The PDK used here is IHP SG13G2 with a modified .lib file: the timing, capacitance and power values were changed, while the .lef, .gds and wire RC files are unchanged. All results below are for the modified .lib, and differ from what the original PDK gives.

--- src/rtl/uart_mitm_pkg.sv ---
// Shared definitions for the UART MITM engine.
//   mode_e       : per-direction mode codes (6 and 7 behave as BLOCK)
//   send_state_e : send FSM states
//   ROT_*        : ROT13 letter ranges on the zero-extended byte value
package uart_mitm_pkg;

  typedef enum logic [2:0] {
    MODE_FORWARD    = 3'd0,
    MODE_BLOCK      = 3'd1,
    MODE_SUB        = 3'd2,
    MODE_ROT13      = 3'd3,
    MODE_XOR        = 3'd4,
    MODE_MATCH_REPL = 3'd5
  } mode_e;

  typedef enum logic {
    ST_IDLE = 1'b0,
    ST_WAIT = 1'b1
  } send_state_e;

  localparam int unsigned ROT_UC_LO_FIRST = 65;   // 'A'
  localparam int unsigned ROT_UC_LO_LAST  = 77;   // 'M'
  localparam int unsigned ROT_UC_HI_FIRST = 78;   // 'N'
  localparam int unsigned ROT_UC_HI_LAST  = 90;   // 'Z'
  localparam int unsigned ROT_LC_LO_FIRST = 97;   // 'a'
  localparam int unsigned ROT_LC_LO_LAST  = 109;  // 'm'
  localparam int unsigned ROT_LC_HI_FIRST = 110;  // 'n'
  localparam int unsigned ROT_LC_HI_LAST  = 122;  // 'z'
  localparam int unsigned ROT_SHIFT       = 13;

endpackage

--- src/rtl/mitm_direction_channel.sv ---
// One MITM direction: byte transform, FIFO, send FSM, injected-byte counter
// and sticky overflow flag.
//   mode_in                     : requested mode, adopted only while idle
//   sub_char/xor_key/match_char/replace_char : operands, used at enqueue
//   clear_status                : clears ovf and cnt (beats increment)
//   recv_new_data/recv_data     : received-byte strobe and value
//   send_ready/send_done        : fake sender status
//   select/send_start/keep_alive/send_data : fake sender controls
//   ovf/cnt                     : sticky overflow flag, injected-byte count
module mitm_direction_channel
  import uart_mitm_pkg::*;
#(
  parameter int unsigned NUM_DATA_BITS = 8,
  parameter int unsigned FIFO_DEPTH    = 4,
  parameter int unsigned MODE_W        = 3,
  parameter int unsigned CNT_W         = 16
) (
  input  logic                     clk,
  input  logic                     rst_n,
  input  logic [MODE_W-1:0]        mode_in,
  input  logic [NUM_DATA_BITS-1:0] sub_char,
  input  logic [NUM_DATA_BITS-1:0] xor_key,
  input  logic [NUM_DATA_BITS-1:0] match_char,
  input  logic [NUM_DATA_BITS-1:0] replace_char,
  input  logic                     clear_status,
  input  logic                     recv_new_data,
  input  logic [NUM_DATA_BITS-1:0] recv_data,
  input  logic                     send_ready,
  input  logic                     send_done,
  output logic                     select,
  output logic                     send_start,
  output logic                     keep_alive,
  output logic [NUM_DATA_BITS-1:0] send_data,
  output logic                     ovf,
  output logic [CNT_W-1:0]         cnt
);

  localparam int unsigned AW = (FIFO_DEPTH > 1) ? $clog2(FIFO_DEPTH) : 1;
  localparam int unsigned ZW = (NUM_DATA_BITS > 32) ? NUM_DATA_BITS : 32;
  localparam logic [AW:0] FIFO_FULL = (AW+1)'(FIFO_DEPTH);

  logic [NUM_DATA_BITS-1:0] mem_q [FIFO_DEPTH];

  send_state_e              state_q, state_d;
  logic [MODE_W-1:0]        mode_q, mode_d;
  logic [AW-1:0]            wr_ptr_q, wr_ptr_d, rd_ptr_q, rd_ptr_d;
  logic [AW:0]              count_q, count_d;
  logic                     select_q, select_d;
  logic                     send_start_q, send_start_d;
  logic                     keep_alive_q, keep_alive_d;
  logic [NUM_DATA_BITS-1:0] send_data_q, send_data_d;
  logic                     ovf_q, ovf_d;
  logic [CNT_W-1:0]         cnt_q, cnt_d;

  logic                     enq, push, pop, full, idle;
  logic [NUM_DATA_BITS-1:0] xform;
  logic [ZW-1:0]            rot_z;

  // Transform uses the active mode, so a queued byte is always the product
  // of a single mode even if mode_in changes while the queue drains.
  always_comb begin
    enq   = 1'b0;
    xform = recv_data;
    rot_z = ZW'(recv_data);
    case (mode_q)
      MODE_W'(MODE_SUB): begin
        enq   = recv_new_data;
        xform = sub_char;
      end
      MODE_W'(MODE_ROT13): begin
        enq = recv_new_data;
        if ((rot_z >= ZW'(ROT_UC_LO_FIRST) && rot_z <= ZW'(ROT_UC_LO_LAST)) ||
            (rot_z >= ZW'(ROT_LC_LO_FIRST) && rot_z <= ZW'(ROT_LC_LO_LAST)))
          xform = recv_data + NUM_DATA_BITS'(ROT_SHIFT);
        else if ((rot_z >= ZW'(ROT_UC_HI_FIRST) && rot_z <= ZW'(ROT_UC_HI_LAST)) ||
                 (rot_z >= ZW'(ROT_LC_HI_FIRST) && rot_z <= ZW'(ROT_LC_HI_LAST)))
          xform = recv_data - NUM_DATA_BITS'(ROT_SHIFT);
      end
      MODE_W'(MODE_XOR): begin
        enq   = recv_new_data;
        xform = recv_data ^ xor_key;
      end
      MODE_W'(MODE_MATCH_REPL): begin
        enq   = recv_new_data;
        xform = (recv_data == match_char) ? replace_char : recv_data;
      end
      default: ;
    endcase
  end

  always_comb begin
    full = (count_q == FIFO_FULL);
    idle = (state_q == ST_IDLE) && (count_q == '0);
    pop  = (state_q == ST_IDLE) && (count_q != '0) && send_ready;
    // A full FIFO still accepts a push when the head leaves the same cycle.
    push = enq && (!full || pop);

    mode_d       = idle ? mode_in : mode_q;
    state_d      = state_q;
    send_start_d = 1'b0;
    send_data_d  = send_data_q;

    case (state_q)
      ST_IDLE: begin
        if (pop) begin
          send_start_d = 1'b1;
          send_data_d  = mem_q[rd_ptr_q];
          state_d      = ST_WAIT;
        end
      end
      ST_WAIT: begin
        if (send_done) state_d = ST_IDLE;
      end
      default: state_d = ST_IDLE;
    endcase

    wr_ptr_d = push ? wr_ptr_q + AW'(1) : wr_ptr_q;
    rd_ptr_d = pop  ? rd_ptr_q + AW'(1) : rd_ptr_q;
    count_d  = count_q;
    if (push && !pop)      count_d = count_q + (AW+1)'(1);
    else if (pop && !push) count_d = count_q - (AW+1)'(1);

    if (clear_status)          cnt_d = '0;
    else if (pop)              cnt_d = cnt_q + CNT_W'(1);
    else                       cnt_d = cnt_q;

    if (clear_status)          ovf_d = 1'b0;
    else if (enq && !push)     ovf_d = 1'b1;
    else                       ovf_d = ovf_q;

    select_d     = (mode_d != MODE_W'(MODE_FORWARD));
    keep_alive_d = (count_d != '0);
  end

  always_ff @(posedge clk) begin
    if (push) mem_q[wr_ptr_q] <= xform;
  end

  always_ff @(posedge clk or negedge rst_n) begin
    if (!rst_n) begin
      state_q      <= ST_IDLE;
      mode_q       <= MODE_W'(MODE_FORWARD);
      wr_ptr_q     <= '0;
      rd_ptr_q     <= '0;
      count_q      <= '0;
      select_q     <= 1'b0;
      send_start_q <= 1'b0;
      keep_alive_q <= 1'b0;
      send_data_q  <= '0;
      ovf_q        <= 1'b0;
      cnt_q        <= '0;
    end else begin
      state_q      <= state_d;
      mode_q       <= mode_d;
      wr_ptr_q     <= wr_ptr_d;
      rd_ptr_q     <= rd_ptr_d;
      count_q      <= count_d;
      select_q     <= select_d;
      send_start_q <= send_start_d;
      keep_alive_q <= keep_alive_d;
      send_data_q  <= send_data_d;
      ovf_q        <= ovf_d;
      cnt_q        <= cnt_d;
    end
  end

  assign select     = select_q;
  assign send_start = send_start_q;
  assign keep_alive = keep_alive_q;
  assign send_data  = send_data_q;
  assign ovf        = ovf_q;
  assign cnt        = cnt_q;

endmodule

--- src/rtl/uart_mitm_engine.sv ---
// UART MITM engine: two independent direction channels between the bus
// interface receive outputs and its fake-send controls.
//   Direction 01: if0 receive -> fake_if1_* outputs, mode_01, ovf_01, cnt_01
//   Direction 10: if1 receive -> fake_if0_* outputs, mode_10, ovf_10, cnt_10
//   Operands and clear_status are shared by both directions.
module uart_mitm_engine
  import uart_mitm_pkg::*;
#(
  parameter int unsigned NUM_DATA_BITS = 8,
  parameter int unsigned FIFO_DEPTH    = 4,
  parameter int unsigned MODE_W        = 3,
  parameter int unsigned CNT_W         = 16
) (
  input  logic                     sys_clk,
  input  logic                     rst_n,
  input  logic [MODE_W-1:0]        mode_01,
  input  logic [MODE_W-1:0]        mode_10,
  input  logic [NUM_DATA_BITS-1:0] sub_char,
  input  logic [NUM_DATA_BITS-1:0] xor_key,
  input  logic [NUM_DATA_BITS-1:0] match_char,
  input  logic [NUM_DATA_BITS-1:0] replace_char,
  input  logic                     clear_status,
  input  logic                     if0_recv_new_data,
  input  logic                     if1_recv_new_data,
  input  logic [NUM_DATA_BITS-1:0] real_if0_recv_data,
  input  logic [NUM_DATA_BITS-1:0] real_if1_recv_data,
  input  logic                     fake_if0_send_ready,
  input  logic                     fake_if1_send_ready,
  input  logic                     fake_if0_send_done,
  input  logic                     fake_if1_send_done,
  output logic                     fake_if0_select,
  output logic                     fake_if1_select,
  output logic                     fake_if0_send_start,
  output logic                     fake_if1_send_start,
  output logic                     fake_if0_keep_alive,
  output logic                     fake_if1_keep_alive,
  output logic [NUM_DATA_BITS-1:0] fake_if0_send_data,
  output logic [NUM_DATA_BITS-1:0] fake_if1_send_data,
  output logic                     ovf_01,
  output logic                     ovf_10,
  output logic [CNT_W-1:0]         cnt_01,
  output logic [CNT_W-1:0]         cnt_10
);

  mitm_direction_channel #(
    .NUM_DATA_BITS(NUM_DATA_BITS),
    .FIFO_DEPTH   (FIFO_DEPTH),
    .MODE_W       (MODE_W),
    .CNT_W        (CNT_W)
  ) u_ch01 (
    .clk          (sys_clk),
    .rst_n        (rst_n),
    .mode_in      (mode_01),
    .sub_char     (sub_char),
    .xor_key      (xor_key),
    .match_char   (match_char),
    .replace_char (replace_char),
    .clear_status (clear_status),
    .recv_new_data(if0_recv_new_data),
    .recv_data    (real_if0_recv_data),
    .send_ready   (fake_if1_send_ready),
    .send_done    (fake_if1_send_done),
    .select       (fake_if1_select),
    .send_start   (fake_if1_send_start),
    .keep_alive   (fake_if1_keep_alive),
    .send_data    (fake_if1_send_data),
    .ovf          (ovf_01),
    .cnt          (cnt_01)
  );

  mitm_direction_channel #(
    .NUM_DATA_BITS(NUM_DATA_BITS),
    .FIFO_DEPTH   (FIFO_DEPTH),
    .MODE_W       (MODE_W),
    .CNT_W        (CNT_W)
  ) u_ch10 (
    .clk          (sys_clk),
    .rst_n        (rst_n),
    .mode_in      (mode_10),
    .sub_char     (sub_char),
    .xor_key      (xor_key),
    .match_char   (match_char),
    .replace_char (replace_char),
    .clear_status (clear_status),
    .recv_new_data(if1_recv_new_data),
    .recv_data    (real_if1_recv_data),
    .send_ready   (fake_if0_send_ready),
    .send_done    (fake_if0_send_done),
    .select       (fake_if0_select),
    .send_start   (fake_if0_send_start),
    .keep_alive   (fake_if0_keep_alive),
    .send_data    (fake_if0_send_data),
    .ovf          (ovf_10),
    .cnt          (cnt_10)
  );

endmodule

--- config.mk ---
export PLATFORM = ihp-sg13g2
export DESIGN_NAME = uart_mitm_engine
export DESIGN_NICKNAME = d
export VERILOG_FILES = /design/src/rtl/uart_mitm_pkg.sv /design/src/rtl/mitm_direction_channel.sv /design/src/rtl/uart_mitm_engine.sv
export SDC_FILE = /design/constraint.sdc
export NUM_CORES = 1
export LEC_CHECK = 0
export BUFFER_PORTS_ARGS = -buffer_cell sg13g2_buf_2
export CORE_MARGIN = 20
export CORE_UTILIZATION = 42
export CTS_CLUSTER_DIAMETER = 150
export DETAILED_ROUTE_END_ITERATION = 12
export LIB_FILES = /design/modified/sg13g2_stdcell_typ_1p20V_25C.lib
export PLACE_DENSITY = 0.72
export SLEW_MARGIN = 5
export SYNTH_ARGS = -nofsm -noshare
export SYNTH_HDL_FRONTEND = slang
export SYNTH_SLANG_ARGS = --single-unit
--- constraint.sdc ---
create_clock -name sys_clk -period 2 [get_ports sys_clk]
set_input_delay 0.1 -clock sys_clk [delete_from_list [all_inputs] [get_ports sys_clk]]
set_output_delay 0.1 -clock sys_clk [all_outputs]
set_load 0.05 [all_outputs]
--- ihp-sg13g2_excerpts/config.mk ---
# From ihp-sg13g2/config.mk (excerpt)
# The design's config.mk overrides what is set with ?=.
export DONT_USE_CELLS += \
sg13g2_lgcp_1 \
sg13g2_sighold \
sg13g2_slgcp_1 \
sg13g2_dfrbp_2
export IO_PLACER_V ?= Metal2
export IO_PLACER_H ?= Metal3
export MIN_ROUTING_LAYER    ?= Metal2
export MAX_ROUTING_LAYER    ?= Metal5
--- ihp-sg13g2_excerpts/tech.lef ---
# From ihp-sg13g2/lef/sg13g2_tech.lef (excerpt)
LAYER Metal1
  TYPE ROUTING ;
  DIRECTION HORIZONTAL ;
  PITCH 0.42 ;
  WIDTH 0.16 ;
END Metal1
LAYER Metal2
  TYPE ROUTING ;
  DIRECTION VERTICAL ;
  PITCH 0.48 ;
  WIDTH 0.20 ;
END Metal2
LAYER Metal3
  TYPE ROUTING ;
  DIRECTION HORIZONTAL ;
  PITCH 0.42 ;
  WIDTH 0.20 ;
END Metal3
LAYER Metal4
  TYPE ROUTING ;
  DIRECTION VERTICAL ;
  PITCH 0.48 ;
  WIDTH 0.20 ;
END Metal4
LAYER Metal5
  TYPE ROUTING ;
  DIRECTION HORIZONTAL ;
  PITCH 0.42 ;
  WIDTH 0.20 ;
END Metal5
# From ihp-sg13g2/lef/sg13g2_stdcell.lef (excerpt)
SITE CoreSite
  CLASS CORE ;
  SIZE 0.48 BY 3.78 ;
END CoreSite
--- ihp-sg13g2_excerpts/setRC.tcl ---
# From ihp-sg13g2/setRC.tcl (excerpt)
# kohm/um and pF/um, for estimates until the routed wires are extracted.
set_layer_rc -layer Metal2 -resistance 2.53519E-03 -capacitance 1.69121E-04
set_layer_rc -layer Metal3 -resistance 1.54329E-03 -capacitance 1.82832E-04
set_layer_rc -layer Metal4 -resistance 6.31424E-04 -capacitance 1.66454E-04
set_layer_rc -layer Metal5 -resistance 6.84051E-04 -capacitance 8.57431E-05
set_wire_rc -signal -resistance 2.07259E-03 -capacitance 1.73072E-04
set_wire_rc -clock -resistance 2.48603E-03 -capacitance 1.44812E-04
--- ihp-sg13g2_excerpts/modified/cells.lib ---
/* modified .lib (not the original values) */
/* Excerpt of the modified library that the flow read. Cells: for some kinds of gate, the type with
   the most instances after synthesis of run 1. Some cells of the worst setup path after synthesis
   of run 1 are included. Delay tables are given for some arcs of that path, cut to the rows and
   columns near its slews and loads. Where several tables fit an arc's edges, the slowest sets its
   delay; tables that set no delay on this path are left out. Further tables are examples, with
   their first few index points only. Other cells, attributes and tables are omitted. */
/* /design/modified/sg13g2_stdcell_typ_1p20V_25C.lib (modified) */
library (sg13g2_stdcell_typ_1p20V_25C) {
  delay_model : table_lookup;
  capacitive_load_unit (1,pf);
  leakage_power_unit : "1pW";
  time_unit : "1ns";
  voltage_unit : "1V";
  nom_voltage : 1.2;
  power_lut_template (POWER_7x7ds1) {
    variable_1 : input_transition_time;
    variable_2 : total_output_net_capacitance;
  }
  lu_table_template (TIMING_DELAY_7x7ds1) {
    variable_1 : input_net_transition;
    variable_2 : total_output_net_capacitance;
  }
  power_lut_template (passive_POWER_7x1ds1) {
    variable_1 : input_transition_time;
  }
  cell (sg13g2_a21oi_1) {
    area : 9.072;
    cell_leakage_power : 140.807;
    pin (Y) {
      direction : "output";
      function : "!((A1*A2)+B1)";
      timing () {
        related_pin : "A1";
        timing_sense : negative_unate;
        timing_type : combinational;
        cell_rise (TIMING_DELAY_7x7ds1) {
          index_1 ("0.0186, 0.0966, 0.174");
          index_2 ("0.001, 0.0234");
          values ( \
            "0.0445647, 0.169768", \
            "0.0690154, 0.200604", \
            "0.0823998, 0.226529" \
          );
        }
      }
      internal_power () {
        related_pin : "B1";
        rise_power (POWER_7x7ds1) {
          index_1 ("0.0186, 0.0966");
          index_2 ("0.001, 0.0234, 0.039");
          values ( \
            "0.00275597, 0.00330585, 0.00325512", \
            "0.00268293, 0.00300001, 0.00305904" \
          );
        }
      }
    }
    pin (A1) {
      direction : "input";
      capacitance : 0.00397837;
      rise_capacitance : 0.00394141;
      fall_capacitance : 0.00401533;
    }
    pin (A2) {
      direction : "input";
      capacitance : 0.00402533;
      rise_capacitance : 0.00408648;
      fall_capacitance : 0.00396417;
    }
    pin (B1) {
      direction : "input";
      capacitance : 0.00379934;
      rise_capacitance : 0.00389242;
      fall_capacitance : 0.00370628;
    }
  }
  cell (sg13g2_and2_1) {
    area : 9.072;
    cell_leakage_power : 126.601;
    pin (X) {
      direction : "output";
      function : "(A*B)";
    }
    pin (A) {
      direction : "input";
      capacitance : 0.00244086;
      rise_capacitance : 0.0024426;
      fall_capacitance : 0.00243911;
    }
    pin (B) {
      direction : "input";
      capacitance : 0.00243468;
      rise_capacitance : 0.00248592;
      fall_capacitance : 0.00238343;
    }
  }
  cell (sg13g2_and4_1) {
    area : 14.5152;
    pin (X) {
      direction : "output";
      function : "(A*B*C*D)";
      timing () {
        related_pin : "A";
        timing_sense : positive_unate;
        timing_type : combinational;
        cell_rise (TIMING_DELAY_7x7ds1) {
          index_1 ("0.174, 0.3294, 0.6408");
          index_2 ("0.001, 0.0234, 0.039");
          values ( \
            "0.168425, 0.252895, 0.298685", \
            "0.205512, 0.291996, 0.338017", \
            "0.258575, 0.351427, 0.397371" \
          );
        }
      }
    }
    pin (A) {
      direction : "input";
      capacitance : 0.00227498;
      rise_capacitance : 0.00226214;
      fall_capacitance : 0.00228781;
    }
    pin (B) {
      direction : "input";
      capacitance : 0.00239596;
      rise_capacitance : 0.00242905;
      fall_capacitance : 0.00236286;
    }
    pin (C) {
      direction : "input";
      capacitance : 0.00239154;
      rise_capacitance : 0.00243357;
      fall_capacitance : 0.00234951;
    }
    pin (D) {
      direction : "input";
      capacitance : 0.00239918;
      rise_capacitance : 0.00245028;
      fall_capacitance : 0.00234808;
    }
  }
  cell (sg13g2_buf_1) {
    area : 7.2576;
    cell_leakage_power : 146.722;
    pin (X) {
      direction : "output";
      function : "A";
      timing () {
        related_pin : "A";
        timing_sense : positive_unate;
        timing_type : combinational;
        cell_rise (TIMING_DELAY_7x7ds1) {
          index_1 ("0.0186, 0.0966");
          index_2 ("0.001, 0.0234");
          values ( \
            "0.0511919, 0.118774", \
            "0.0854635, 0.153705" \
          );
        }
      }
    }
    pin (A) {
      direction : "input";
      capacitance : 0.00285187;
      rise_capacitance : 0.00288884;
      fall_capacitance : 0.0028149;
    }
  }
  cell (sg13g2_dfrbpq_1) {
    area : 48.9888;
    cell_leakage_power : 750.459;
    pin (Q) {
      direction : "output";
      function : "IQ";
      timing () {
        related_pin : "CLK";
        timing_sense : non_unate;
        timing_type : rising_edge;
        cell_rise (TIMING_DELAY_7x7ds1) {
          index_1 ("0.0186, 0.0966");
          index_2 ("0.0648, 0.108");
          values ( \
            "0.380518, 0.515601", \
            "0.42335, 0.558522" \
          );
        }
      }
    }
    pin (CLK) {
      direction : "input";
      capacitance : 0.00401604;
      rise_capacitance : 0.00430556;
      fall_capacitance : 0.00367826;
      internal_power () {
        rise_power (passive_POWER_7x1ds1) {
          index_1 ("0.0186, 0.0966");
          values ( \
            "0.0086165, 0.00831519" \
          );
        }
      }
    }
    pin (D) {
      direction : "input";
      capacitance : 0.00205845;
      rise_capacitance : 0.00204382;
      fall_capacitance : 0.00207309;
    }
    pin (RESET_B) {
      direction : "input";
      capacitance : 0.00737566;
      rise_capacitance : 0.00739006;
      fall_capacitance : 0.00736365;
    }
    ff (IQ,IQN) {
      clear : "RESET_B'";
      clocked_on : "CLK";
      next_state : "D";
    }
  }
  cell (sg13g2_inv_1) {
    area : 5.4432;
    cell_leakage_power : 71.1936;
    pin (Y) {
      direction : "output";
      function : "!(A)";
      timing () {
        related_pin : "A";
        timing_sense : negative_unate;
        timing_type : combinational;
        cell_rise (TIMING_DELAY_7x7ds1) {
          index_1 ("0.0186, 0.0966, 0.174");
          index_2 ("0.001, 0.0234");
          values ( \
            "0.0267341, 0.110366", \
            "0.0517834, 0.165593", \
            "0.0642971, 0.209339" \
          );
        }
      }
    }
    pin (A) {
      direction : "input";
      capacitance : 0.00341227;
      rise_capacitance : 0.00347385;
      fall_capacitance : 0.00335069;
    }
  }
  cell (sg13g2_mux2_1) {
    area : 18.144;
    cell_leakage_power : 307.924;
    pin (X) {
      direction : "output";
      function : "(!S*A0)+(S*A1)";
      timing () {
        related_pin : "A0";
        timing_sense : positive_unate;
        timing_type : combinational;
        cell_rise (TIMING_DELAY_7x7ds1) {
          index_1 ("0.0186, 0.0966, 0.174");
          index_2 ("0.001, 0.0234, 0.039");
          values ( \
            "0.105757, 0.200291, 0.259712", \
            "0.153296, 0.248276, 0.307826", \
            "0.185647, 0.281822, 0.341564" \
          );
        }
      }
      internal_power () {
        related_pin : "S";
        rise_power (POWER_7x7ds1) {
          index_1 ("0.0186, 0.0966");
          index_2 ("0.001, 0.0234");
          values ( \
            "0.00771525, 0.00803876", \
            "0.00763762, 0.00794472" \
          );
        }
      }
    }
    pin (A0) {
      direction : "input";
      capacitance : 0.00316983;
      rise_capacitance : 0.00321823;
      fall_capacitance : 0.00312141;
    }
    pin (A1) {
      direction : "input";
      capacitance : 0.00328846;
      rise_capacitance : 0.00333667;
      fall_capacitance : 0.00324024;
    }
    pin (S) {
      direction : "input";
      capacitance : 0.00575735;
      rise_capacitance : 0.00581011;
      fall_capacitance : 0.00570459;
    }
  }
  cell (sg13g2_nand2_1) {
    area : 7.2576;
    cell_leakage_power : 57.6844;
    pin (Y) {
      direction : "output";
      function : "!(A*B)";
    }
    pin (A) {
      direction : "input";
      capacitance : 0.00369399;
      rise_capacitance : 0.00374738;
      fall_capacitance : 0.0036406;
    }
    pin (B) {
      direction : "input";
      capacitance : 0.00381199;
      rise_capacitance : 0.00396292;
      fall_capacitance : 0.00366106;
    }
  }
  cell (sg13g2_nand3_1) {
    area : 9.072;
    pin (Y) {
      direction : "output";
      function : "!(A*B*C)";
      timing () {
        related_pin : "C";
        timing_sense : negative_unate;
        timing_type : combinational;
        cell_fall (TIMING_DELAY_7x7ds1) {
          index_1 ("0.0186, 0.0966");
          index_2 ("0.001, 0.0234, 0.039");
          values ( \
            "0.0668668, 0.22524, 0.333968", \
            "0.0969847, 0.261803, 0.371113" \
          );
        }
      }
    }
    pin (A) {
      direction : "input";
      capacitance : 0.00368611;
      rise_capacitance : 0.00373215;
      fall_capacitance : 0.00364006;
    }
    pin (B) {
      direction : "input";
      capacitance : 0.00385215;
      rise_capacitance : 0.00398708;
      fall_capacitance : 0.00371721;
    }
    pin (C) {
      direction : "input";
      capacitance : 0.00381334;
      rise_capacitance : 0.00396832;
      fall_capacitance : 0.00365836;
    }
  }
  cell (sg13g2_nor2_1) {
    area : 7.2576;
    cell_leakage_power : 79.6066;
    pin (Y) {
      direction : "output";
      function : "!(A+B)";
      timing () {
        related_pin : "B";
        timing_sense : negative_unate;
        timing_type : combinational;
        cell_rise (TIMING_DELAY_7x7ds1) {
          index_1 ("0.0186, 0.0966, 0.174");
          index_2 ("0.001, 0.0234");
          values ( \
            "0.0336715, 0.15949", \
            "0.0554024, 0.193029", \
            "0.0671405, 0.224627" \
          );
        }
      }
    }
    pin (A) {
      direction : "input";
      capacitance : 0.003588;
      rise_capacitance : 0.00355437;
      fall_capacitance : 0.00362163;
    }
    pin (B) {
      direction : "input";
      capacitance : 0.00344449;
      rise_capacitance : 0.00353147;
      fall_capacitance : 0.0033575;
    }
  }
  cell (sg13g2_o21ai_1) {
    area : 9.072;
    cell_leakage_power : 97.5128;
    pin (Y) {
      direction : "output";
      function : "!((A1+A2)*B1)";
      timing () {
        related_pin : "A1";
        timing_sense : negative_unate;
        timing_type : combinational;
        cell_rise (TIMING_DELAY_7x7ds1) {
          index_1 ("0.0186, 0.0966, 0.174");
          index_2 ("0.001, 0.0234");
          values ( \
            "0.0675099, 0.225863", \
            "0.0963018, 0.258592", \
            "0.115023, 0.286603" \
          );
        }
      }
    }
    pin (A1) {
      direction : "input";
      capacitance : 0.00418072;
      rise_capacitance : 0.00429558;
      fall_capacitance : 0.00406586;
    }
    pin (A2) {
      direction : "input";
      capacitance : 0.00414234;
      rise_capacitance : 0.00437415;
      fall_capacitance : 0.00391054;
    }
    pin (B1) {
      direction : "input";
      capacitance : 0.00397994;
      rise_capacitance : 0.00409153;
      fall_capacitance : 0.00386835;
    }
  }
  cell (sg13g2_or2_1) {
    area : 9.072;
    cell_leakage_power : 147.066;
    pin (X) {
      direction : "output";
      function : "(A+B)";
      timing () {
        related_pin : "A";
        timing_sense : positive_unate;
        timing_type : combinational;
        cell_rise (TIMING_DELAY_7x7ds1) {
          index_1 ("0.0186, 0.0966");
          index_2 ("0.001, 0.0234");
          values ( \
            "0.054112, 0.117447", \
            "0.0897892, 0.153627" \
          );
        }
      }
    }
    pin (A) {
      direction : "input";
      capacitance : 0.00311063;
      rise_capacitance : 0.00309872;
      fall_capacitance : 0.00312252;
    }
    pin (B) {
      direction : "input";
      capacitance : 0.00289437;
      rise_capacitance : 0.00295969;
      fall_capacitance : 0.00282904;
    }
  }
  cell (sg13g2_tiehi) {
    area : 7.2576;
    cell_leakage_power : 54.5821;
    pin (L_HI) {
      direction : "output";
      function : "1";
    }
  }
  cell (sg13g2_xor2_1) {
    area : 14.5152;
    cell_leakage_power : 184.817;
    pin (X) {
      direction : "output";
      function : "(A^B)";
      timing () {
        related_pin : "B";
        timing_sense : positive_unate;
        timing_type : combinational;
        when : "!A";
        cell_fall (TIMING_DELAY_7x7ds1) {
          index_1 ("0.0966, 0.174");
          index_2 ("0.001, 0.0234");
          values ( \
            "0.141344, 0.219913", \
            "0.168126, 0.248671" \
          );
        }
      }
    }
    pin (A) {
      direction : "input";
      capacitance : 0.00574527;
      rise_capacitance : 0.00581365;
      fall_capacitance : 0.00567688;
    }
    pin (B) {
      direction : "input";
      capacitance : 0.00513561;
      rise_capacitance : 0.00521677;
      fall_capacitance : 0.00505445;
    }
  }
}
Results with the modified .lib:
# Use of the excerpt's cells after synthesis of run 1
[synth_cell_usage]
columns = ["lib_cell", "count", "total_area_um2"]
rows = [
  ["dfrbpq_1", 142, 6956.4],
  ["nor2_1", 90, 653.2],
  ["nand2_1", 74, 537.1],
  ["a21oi_1", 73, 662.3],
  ["o21ai_1", 73, 662.3],
  ["mux2_1", 42, 762.0],
  ["xor2_1", 36, 522.5],
  ["buf_1", 36, 261.3],
  ["nand3_1", 23, 208.7],
  ["inv_1", 19, 103.4],
  ["and2_1", 16, 145.2],
  ["and4_1", 9, 130.6],
  ["or2_1", 9, 81.6],
  ["tiehi", 1, 7.3],
  ["other types (24)", 219, 3012.6],
  ["total", 862, 14706.4],
]

# Slew, load and delay along the worst setup path after synthesis of run 1
# OpenSTA, ideal clock, no wires.
[synth_launch]
path_kind = "register to register"
launch_clk_at_ns = 0.0000
[synth_path_arcs]
columns = ["lib_cell", "arc", "edge_in_out", "input_transition_ns", "fanout", "load_cap_pF", "cell_delay_ns", "out_arrival_ns"]
rows = [
  ["dfrbpq_1", "CLK->Q", "rise->rise", 0.0000, 6, 0.0677, 0.3792, 0.3792],
  ["and4_1", "A->X", "rise->rise", 0.3170, 1, 0.0029, 0.2098, 0.5891],
  ["buf_1", "A->X", "rise->rise", 0.0463, 4, 0.0113, 0.0946, 0.6836],
  ["and4_1", "C->X", "rise->rise", 0.0581, 1, 0.0029, 0.1570, 0.8407],
  ["buf_1", "A->X", "rise->rise", 0.0454, 4, 0.0144, 0.1035, 0.9441],
  ["and4_1", "D->X", "rise->rise", 0.0705, 3, 0.0117, 0.1980, 1.1421],
  ["nand3_1", "C->Y", "rise->fall", 0.0778, 1, 0.0050, 0.1193, 1.2614],
  ["xor2_1", "B->X", "fall->fall", 0.1242, 1, 0.0034, 0.1592, 1.4206],
  ["nor2_1", "B->Y", "fall->rise", 0.0884, 1, 0.0020, 0.0595, 1.4801],
]
[synth_capture]
arrival_time_ns = 1.4801
required_ns = 1.8592
path_slack_ns = 0.3790

Results with the modified .lib:
==> results of run 1 <==
-- routing by layer --
| layer | GRT usage [%] | wire (um) | up-vias |
|---|---|---|---|
| Metal3 | 12.9 | 14200 | 133 |
| Metal5 | 0 | 7 | - |
| Metal4 | 0 | 744 | 2 |
| Metal2 | 19.3 | 15500 | 3137 |
| Metal1 | - | - | 3584 |
-- path summary, 6_finish.rpt --
path	cells past startpoint	slack [ns]	endpoint
max in group asynchronous	4	1.03	u_ch01.cnt[5]$_DFFE_PN0P_
min reg2reg	2	0.33	u_ch01.mem_q[2][3]$_DFFE_PP_
max	7	0.23	u_ch01.mem_q[0][5]$_DFFE_PP_
min in group asynchronous	2	0.33	u_ch01.send_start$_DFF_PN0_
max reg2reg	7	0.23	u_ch01.mem_q[0][5]$_DFFE_PP_
min	4	0.07	u_ch10.mem_q[2][3]$_DFFE_PP_
-- worst reg2reg max path, stage by stage, from the launching register on --
cell      delay [ns]
dfrbpq_1        0.28
xor2_1          0.33
nand2_2         0.17
nor3_2          0.21
nor2b_1         0.25
buf_1           0.24
nor2_1          0.07
a21oi_1         0.08
-- stage by stage --
step | setup WS [ns] | hold slack, ns | total power [mW] | utilization [%]
2_1_floorplan | 0.379 | 0.210 | 7.64 | -
3_3_place_gp | 0.217 | 0.298 | 8.55 | 47.5
3_5_place_dp | 0.190 | 0.299 | 8.64 | 47.5
4_1_cts | 0.254 | 0.0470 | 13.8 | 53.2
5_1_grt | 0.117 | 0.0580 | 14.4 | 53.2
6_report | 0.226 | 0.0719 | 13.7 | 53.2
-- sequential cells by signal, indices dropped and copies added (netlist names), 2 cells and up --
name / flops
u_ch01.mem_q: 32
u_ch10.mem_q: 32
u_ch01.cnt: 16
u_ch10.cnt: 16
u_ch01.send_data: 8
u_ch10.send_data: 8
u_ch01.count_q: 3
u_ch01.mode_q: 3
u_ch10.count_q: 3
u_ch10.mode_q: 3
u_ch01.rd_ptr_q: 2
u_ch01.wr_ptr_q: 2
u_ch10.rd_ptr_q: 2
u_ch10.wr_ptr_q: 2
-- final cells by class --
type	count	area [um2]
tie	64	464
timing repair buffer	209	1880
clock buffer	63	1710
fill	1875	15900
multi-input combinational	628	6900
inverter	21	118
sequential	142	6960
-- Yosys cell counts, types with 23 or more instances --
| master | instances |
|---|---|
| dfrbpq_1 | 142 |
| a22oi_1 | 30 |
| mux2_1 | 42 |
| nor2_1 | 90 |
| xnor2_1 | 28 |
| buf_1 | 36 |
| nand3_1 | 23 |
| xor2_1 | 36 |
| nand2_1 | 74 |
| a21oi_1 | 73 |
| o21ai_1 | 73 |
-- cell usage in the layout (no fill, tap or decap), types with 23 or more instances in the layout --
master    synthesis  layout
xor2_1           36      36
nor2_1           90      90
buf_2            15     124
o21ai_1          73      73
mux2_1           42      42
dfrbpq_1        142     142
nand3_1          23      23
tiehi             1      64
xnor2_1          28      28
a22oi_1          30      30
nand2_1          74      74
buf_8             6      33
a21oi_1          73      73
buf_1            36      70
-- power groups by stage --
stage          clock [mW]  combinational (mW)  sequential [mW]
6_report             5.09                4.00             4.66
3_3_place_gp            0                3.88             4.67
4_1_cts              5.13                4.00             4.67
2_1_floorplan           0                2.89             4.76
5_1_grt              5.26                4.34             4.76
3_5_place_dp            0                3.95             4.69
-- what timing repair did --
| item | CTS | global route |
|---|---|---|
| gates resized for setup | 0 | 0 |
| setup buffers | 0 | 0 |
| hold buffers | 14 | 0 |
| endpoints found under the hold margin | 20 | 0 |
-- cell families after synthesis --
group / synth area share [%]
and+or+nand+nor: 18.4
AOI/OAI and AO/OA: 12.9
other: 0.0493
buffers and inverters: 5.75
muxes: 9.33
DFF: 47.3
xor gates and xnor gates: 6.32
==> results.ini, run 1 <==
[run_status]
status=complete, but fails checks
violations=fanout limit

[pwr]
ir_worst_vdd_mv=18.6
switching_power_mw=4.12
comb_power_share_pct=29.1
power_density_nw_per_um2=763
seqPwrFrac_pct=33.9
swShare_pct=30.0
pwr-share-clk_pct=37.0
p_int_mw=9.63
leakagePower_nw=1120

[flow_run]
cap_violations=0

[global_route]
grtUsageTotal_pct=7.88
antenna_found_initial=0
grt_pass1_vias=7079
grt_pass1_wl_mm=47.3
grt_start_max_net_pins=17
overflow=0

[route]
drt-vias-per-instance=6.08
drc=0
dr.pass1.iters=4
drtAntennaViolNets=0
num_vias=6856
wl_per_cell_um=27.0
drt-total-wl_mm=30.5
drtIter0Drc=297

[setup_path]
crit_chain=xor2_1 -> nand2_2 -> nor3_2 -> nor2b_1 -> buf_1 -> nor2_1 -> a21oi_1
slowest_delay_ns=0.33
r2r_start=u_ch01.mode_q[1]$_DFF_PN0_
worstSetupStartpoint=u_ch01.mode_q[1]$_DFF_PN0_
worst_path_max_delay_cell=xor2_1
critPathRequiredTime_ns=2.27
path_class=flip-flop to flip-flop
critPathBufInv=1
path_delay_family=simple AND/OR/NAND/NOR gates
start_kind=flip-flop
cp-end-kind=flip-flop
cp.arrival_ns=2.04
critPathMaxFanout=8

[synth]
synth.largest_area_cell=dfrbpq_1
synthDistinctLibCells=38
syn-cell-area_um2=14700
synth_flop_cell=dfrbpq_1
syn_inst=862
yosys_warnings=1
syn_avg_cell_area_um2=17.1
ys_ff_latch=142
yosysTopAreaCellShare_pct=47.3
ys_seq_area_share_pct=47.3
netlist_top_cells_area=dfrbpq_1 (47%), mux2_1 (5.2%), a21oi_1 (4.5%), o21ai_1 (4.5%), nor2_1 (4.4%)

[min_path]
worstHoldStart=replace_char[3]
min_path_type=primary input to flip-flop

[cts]
cts-root-buf=buf_8
clk_latency_ns=0.42
cts_buffer_depth=3
cts_max_level=5
cts_tree=done
clkSinkCount=142
cts.reportedPaths.clkPinSlew_ns=0.03
cts_buffers=49

[floorplanning]
coreArea_um2=33900
ioPinCount=119
dieWidth_um=227
die_h_um=227
start_util_pct=43.4
die-area_um2=51600
row_count=48
tap_cells=0

[final_layout]
final_area_um2=18000
finalNonFillerCells=1127
fin_nets=1178
antenna_cells=0
drive_gt1_share_pct=17.8
syn2layout_area_growth_pct=22.5

[sta]
hold_viol=0
fin_tns_setup_ns=0
fin_crit_sh_pct=88.7
worstMarginPinSlew_ns=0.427
clock_skew_ns=0.00734
finalCriticalPeriod_ns=1.77
drv_fanout=1
relSlewSlack_pct=83.0
rsz0062_at_grt=no
setup_viol=0
fmax_ghz=0.564
report.final.slew_viol_count=0

[placed_design]
dp_hpwl_mm=23.7
gp_congestion=0.567
portBuffers=118
dp.cells=1050
dpl_cell_area_um2=16100

No activity file was read; power rests on OpenSTA's default activity.
==> run 2: changes to the inputs <==
Settings changed: RECOVER_POWER set to 25.
Results with the modified .lib:
==> run 2 against run 1 <==
The run still ends with fanout limit unresolved. Combinational power fell by 2%. Final cell count is the same. Global-route usage unchanged. Setup slack got worse by 0.00094 ns. Die area did not move. Wire length barely moved. Critical endpoint unchanged. Highest routed layer is now Metal4.
==> results.ini, run 2 (synthesis gave the netlist of run 1 again) <==
[sta]
report.final.slew_viol_count=0
fmax_ghz=0.563
hold_ws_ns=0.0697
relSlewSlack_pct=83.0
clock_skew_ns=0.00700
worstMarginPinSlew_ns=0.427
drv_fanout=1
setup_viol=0
finalCriticalPeriod_ns=1.77
hold_viol=0
rsz0062_at_grt=no
fin_crit_sh_pct=88.7
fin_tns_setup_ns=0

[floorplanning]
ioPinCount=119
die-area_um2=51600
dieWidth_um=227
coreArea_um2=33900
die_h_um=227
tap_cells=0
start_util_pct=43.4
row_count=48

[cts]
clkSinkCount=142
cts_setup_buffers=0
postCtsResizedCells=0
cts.reportedPaths.clkPinSlew_ns=0.03
clk_latency_ns=0.42
cts_buffer_depth=3
cts_buffers=49
cts_max_level=5
cts_tree=done
hold_buffers=14
cts-root-buf=buf_8

[placed_design]
gp_congestion=0.567
dpl_cell_area_um2=16100
portBuffers=118
dp_hpwl_mm=23.7
dp.cells=1050

[global_route]
antenna_found_initial=0
grt_pass1_wl_mm=47.3
grt_pass1_vias=7079
grt_start_max_net_pins=17
grtUsageTotal_pct=7.88
overflow=0
grt_use_metal2_pct=19.3
grt-busiest-layer=Metal2
metal3_usage_pct=12.9
use_metal4_pct=0

[min_path]
min_delay_path_depth=4
min_path_type=primary input to flip-flop

[setup_path]
r2r_cells=7
path_class=flip-flop to flip-flop
critPathRequiredTime_ns=2.27
critPathMaxFanout=8
r2r_start=u_ch01.mode_q[1]$_DFF_PN0_
cp.arrival_ns=2.05
critPathCapture=u_ch01.mem_q[0][5]$_DFFE_PP_
start_kind=flip-flop
worstSetupStartpoint=u_ch01.mode_q[1]$_DFF_PN0_
cp-end-kind=flip-flop
r2r_end=u_ch01.mem_q[0][5]$_DFFE_PP_
r2r_slack_ns=0.23

[final_layout]
reg_top3=u_ch01.mem_q: 32 flops, u_ch10.mem_q: 32 flops
fin_util_pct=53.0
final_area_um2=18000
fin_nets=1178
final_common_cell=dfrbpq_1
syn2layout_area_growth_pct=22.2
finalNonFillerCells=1127
final_cell_mix=dfrbpq_1 (142), buf_1 (98), buf_2 (96), nor2_1 (90), nand2_1 (74)
drive_gt1_share_pct=15.4
fillers=1885
antenna_cells=0

[route]
drc=0
drtIter0Drc=261
dr.pass1.iters=5
dr_wl_metal4_um=551
drtAntennaViolNets=0
drt-total-wl_mm=30.5
wl_metal2_mm=15.8
num_vias=6834
wl_per_cell_um=27.0
drt-vias-per-instance=6.06
dr_wl_metal3_mm=14.2

[run_status]
violations=fanout limit
status=complete, but fails checks

[pwr]
pwr-share-clk_pct=37.2
p_int_mw=9.57
power_density_nw_per_um2=762
switching_power_mw=4.11
leakagePower_nw=1120
comb_power_share_pct=28.7
ir_worst_vdd_mv=18.6
seqPwrFrac_pct=34.0
swShare_pct=30.1

[flow_run]
cap_violations=0

[run 2: layout make-up]
class	count	area, um2	share of cell area, %
multi-input cells	628	6900	38.4
clock buffers	63	1710	9.50
inverters	21	118	0.656
tie cells	64	464	2.58
flip-flops and latches	142	6960	38.7
repair buffers	209	1830	10.2
[run 2: metrics by stage]
stage               total power [mW]  setup slack (ns)
global route                    14.3             0.117
finish                          13.7             0.225
global placement                8.55             0.217
CTS                             13.8             0.254
detailed placement              8.64             0.190
floorplan                       7.64             0.379
[run 2: critical path: stages (launching register included)]
cell	delay [ns]
dfrbpq_1	0.28
xor2_1	0.33
nand2_2	0.18
nor3_2	0.21
nor2b_1	0.24
buf_1	0.24
nor2_1	0.07
a21oi_1	0.08
[run 2: worst min path at each step]
stage	startpoint	endpoint	slack [ns]
finish	replace_char[3]	u_ch10.mem_q[2][3]$_DFFE_PP_	0.07
CTS	replace_char[3]	u_ch10.mem_q[2][3]$_DFFE_PP_	0.05
floorplan	rst_n	u_ch01.cnt[0]$_DFFE_PN0P_	0.21
detailed placement	clear_status	u_ch01.cnt[7]$_DFFE_PN0P_	0.30
global route	replace_char[3]	u_ch10.mem_q[2][3]$_DFFE_PP_	0.06
global placement	clear_status	u_ch01.cnt[7]$_DFFE_PN0P_	0.30
[run 2: power by group through the flow]
stage	combinational (mW)	clock, mW	sequential (mW)
2_1_floorplan	2.89	0	4.76
3_3_place_gp	3.88	0	4.67
3_5_place_dp	3.95	0	4.69
4_1_cts	4.00	5.13	4.67
5_1_grt	4.29	5.26	4.75
6_report	3.93	5.09	4.66
[run 2: metal layers]
layer / up-vias / share of wire [%]
Metal3: 118 / 46
Metal2: 3133 / 52
Metal4: 0 / 1.8
Metal5: - / 0
Metal1: 3583 / -
==> run 3: changes to the inputs <==
--- a/config.mk
+++ b/config.mk
@@ -9,3 +9,3 @@
 export CORE_MARGIN = 20
-export CORE_UTILIZATION = 42
+export CORE_UTILIZATION = 58
 export CTS_CLUSTER_DIAMETER = 150
@@ -13,3 +13,3 @@
 export LIB_FILES = /design/modified/sg13g2_stdcell_typ_1p20V_25C.lib
-export PLACE_DENSITY = 0.72
+export PLACE_DENSITY = 0.92
 export RECOVER_POWER = 25
==> constraint.sdc (replaced) <==
create_clock -name sys_clk -period 2 [get_ports sys_clk]
set_input_delay 0 -clock sys_clk [delete_from_list [all_inputs] [get_ports sys_clk]]
set_output_delay 0 -clock sys_clk [all_outputs]
set_load 0.05 [all_outputs]
Results with the modified .lib:
==> run 3 against run 2 <==
The flow still finishes with violations (fanout limit). Sequential share of layout area is essentially flat. Hold slack lost 0.0061 ns. Critical path depth shrank 1. Sequential cell count is the same. Utilization grew 20 points. Clock skew grew 0.0021 ns. Die area shrank 23%. Power grew 1.3%. Final cell count is essentially flat. Cell area is essentially flat. Non-clock buffer count grew 1. Via count grew 7.8%.
==> results.ini, run 3 (synthesis gave the netlist of run 1 again) <==
[placed_design]
dp.cells=1046
gp_congestion=0.597
dp_hpwl_mm=22.7
portBuffers=118

[floorplanning]
start_util_pct=59.7
die-area_um2=39700
die_h_um=199
coreArea_um2=24600
ioPinCount=119
dieWidth_um=199
tap_cells=0
row_count=41

[min_path]
worstHoldStart=fake_if1_send_ready
min_delay_path_depth=5
worstHoldEndpoint=u_ch01.keep_alive$_DFF_PN0_
min_path_type=primary input to flip-flop

[pwr]
ir_worst_vdd_mv=16.1
leakagePower_nw=600
total_power_mw=13.9
seqPwrFrac_pct=33.7
power_density_nw_per_um2=771
pwr-share-clk_pct=36.9
switching_power_mw=4.30
p_int_mw=9.56
comb_power_share_pct=29.4
swShare_pct=31.0

[cts]
cts.reportedPaths.clkPinSlew_ns=0.03
cts_tree=done
cts_buffers=49
cts_buffer_depth=3
clk_latency_ns=0.42
cts-root-buf=buf_8
clkSinkCount=142
cts_max_level=5

[route]
drc=0
drtIter0Drc=524
drtAntennaViolNets=0
drt-vias-per-instance=6.53
wl_per_cell_um=29.0
num_vias=7365
dr.pass1.iters=5
drt-total-wl_mm=32.7
dr_wl_metal4_mm=1.87
dr_wl_metal3_mm=14.4
wl_metal2_mm=16.4

[global_route]
grt_pass1_vias=7252
grt_start_max_net_pins=17
grt_pass1_wl_mm=50.4
antenna_found_initial=0
grtUsageTotal_pct=11.0
overflow=0

[setup_path]
path_class=flip-flop to flip-flop
start_kind=flip-flop
r2r_end=u_ch10.mem_q[1][7]$_DFFE_PP_
cp-end-kind=flip-flop
cp.arrival_ns=2.15
critPathMaxFanout=8
r2r_start=u_ch10.mode_q[2]$_DFF_PN0_
worstSetupStartpoint=u_ch10.mode_q[2]$_DFF_PN0_
r2r_slack_ns=0.09
r2r_cells=6
critPathRequiredTime_ns=2.25

[sta]
clock_skew_ns=0.00910
hold_ws_ns=0.0636
worstMarginPinSlew_ns=0.458
fin_crit_sh_pct=95.3
fin_tns_setup_ns=0
relSlewSlack_pct=81.7
setup_viol=0
fmax_ghz=0.525
hold_viol=0
report.final.slew_viol_count=0
drv_fanout=1
finalCriticalPeriod_ns=1.91

[final_layout]
final_common_cell=dfrbpq_1
final_cell_mix=dfrbpq_1 (142), buf_1 (106), nor2_1 (90), buf_2 (88)
fin_nets=1179
antenna_cells=0
finalNonFillerCells=1128
syn2layout_area_growth_pct=22.3
drive_gt1_share_pct=14.7
reg_top3=u_ch01.mem_q: 32 flops, u_ch10.mem_q: 32 flops

[run_status]
violations=fanout limit
status=complete, but fails checks

[flow_run]
cap_violations=0

run 3: critical path, cell delays in order, from the launching register on:
cell,delay [ns]
dfrbpq_1,0.29
xor2_1,0.31
and2_2,0.19
nand3_1,0.27
nand2b_2,0.28
buf_1,0.21
o21ai_1,0.18
run 3: through the flow:
stage | setup slack [ns] | area [um2] | util (%)
after global routing | -0.0222 | 18000 | 73.0
after global placement | 0.263 | 16000 | 65.1
final | 0.0934 | 18000 | 73.0
after detailed placement | 0.187 | 16000 | 65.1
after CTS | 0.0503 | 18000 | 73.2
after floorplan | 0.379 | 15200 | -
run 3: metal layers:
| layer | global-route usage, % | share of wire, % | vias up |
|---|---|---|---|
| Metal4 | 0.463 | 5.7 | 0 |
| Metal3 | 16.5 | 44 | 350 |
| Metal1 | - | - | 3570 |
| Metal2 | 28.2 | 50 | 3445 |
| Metal5 | 0 | 0 | - |
run 3: layout make-up:
| cell class | instances | area (um2) |
|---|---|---|
| tie cells | 64 | 464 |
| flip-flops and latches | 142 | 6960 |
| repair buffers | 210 | 1830 |
| inverters | 21 | 118 |
| multi-input cells | 628 | 6910 |
| clock buffers | 63 | 1710 |
| fillers | 1033 | 6640 |
run 3: worst max path at each step:
stage               depth (start not counted)                            to  slack [ns]
finish                                      6  u_ch10.mem_q[1][7]$_DFFE_PP_        0.09
global route                                6  u_ch10.mem_q[1][7]$_DFFE_PP_       -0.02
CTS                                         6  u_ch10.mem_q[2][7]$_DFFE_PP_        0.05
detailed placement                          7  u_ch10.mem_q[2][4]$_DFFE_PP_        0.19
global placement                            7  u_ch01.mem_q[0][6]$_DFFE_PP_        0.26
floorplan                                   8    u_ch10.cnt[15]$_DFFE_PN0P_        0.38
run 3: repair_timing:
item,in CTS,in global routing
setup buffers,0,3
pin swaps,0,2
setup endpoints to repair,1,5
gates cloned,0,0
hold buffers,16,0
gates resized for setup,1,1
endpoints found under the hold margin,44,0
run 3: power by group through the flow:
stage               Clock, mW  Sequential, mW  Combinational, mW
floorplan                   0            4.76               2.89
global placement            0            4.62               3.78
detailed placement          0            4.66               3.87
CTS                      5.11            4.66               4.03
global route             5.26            4.75               4.38
finish                   5.11            4.67               4.08
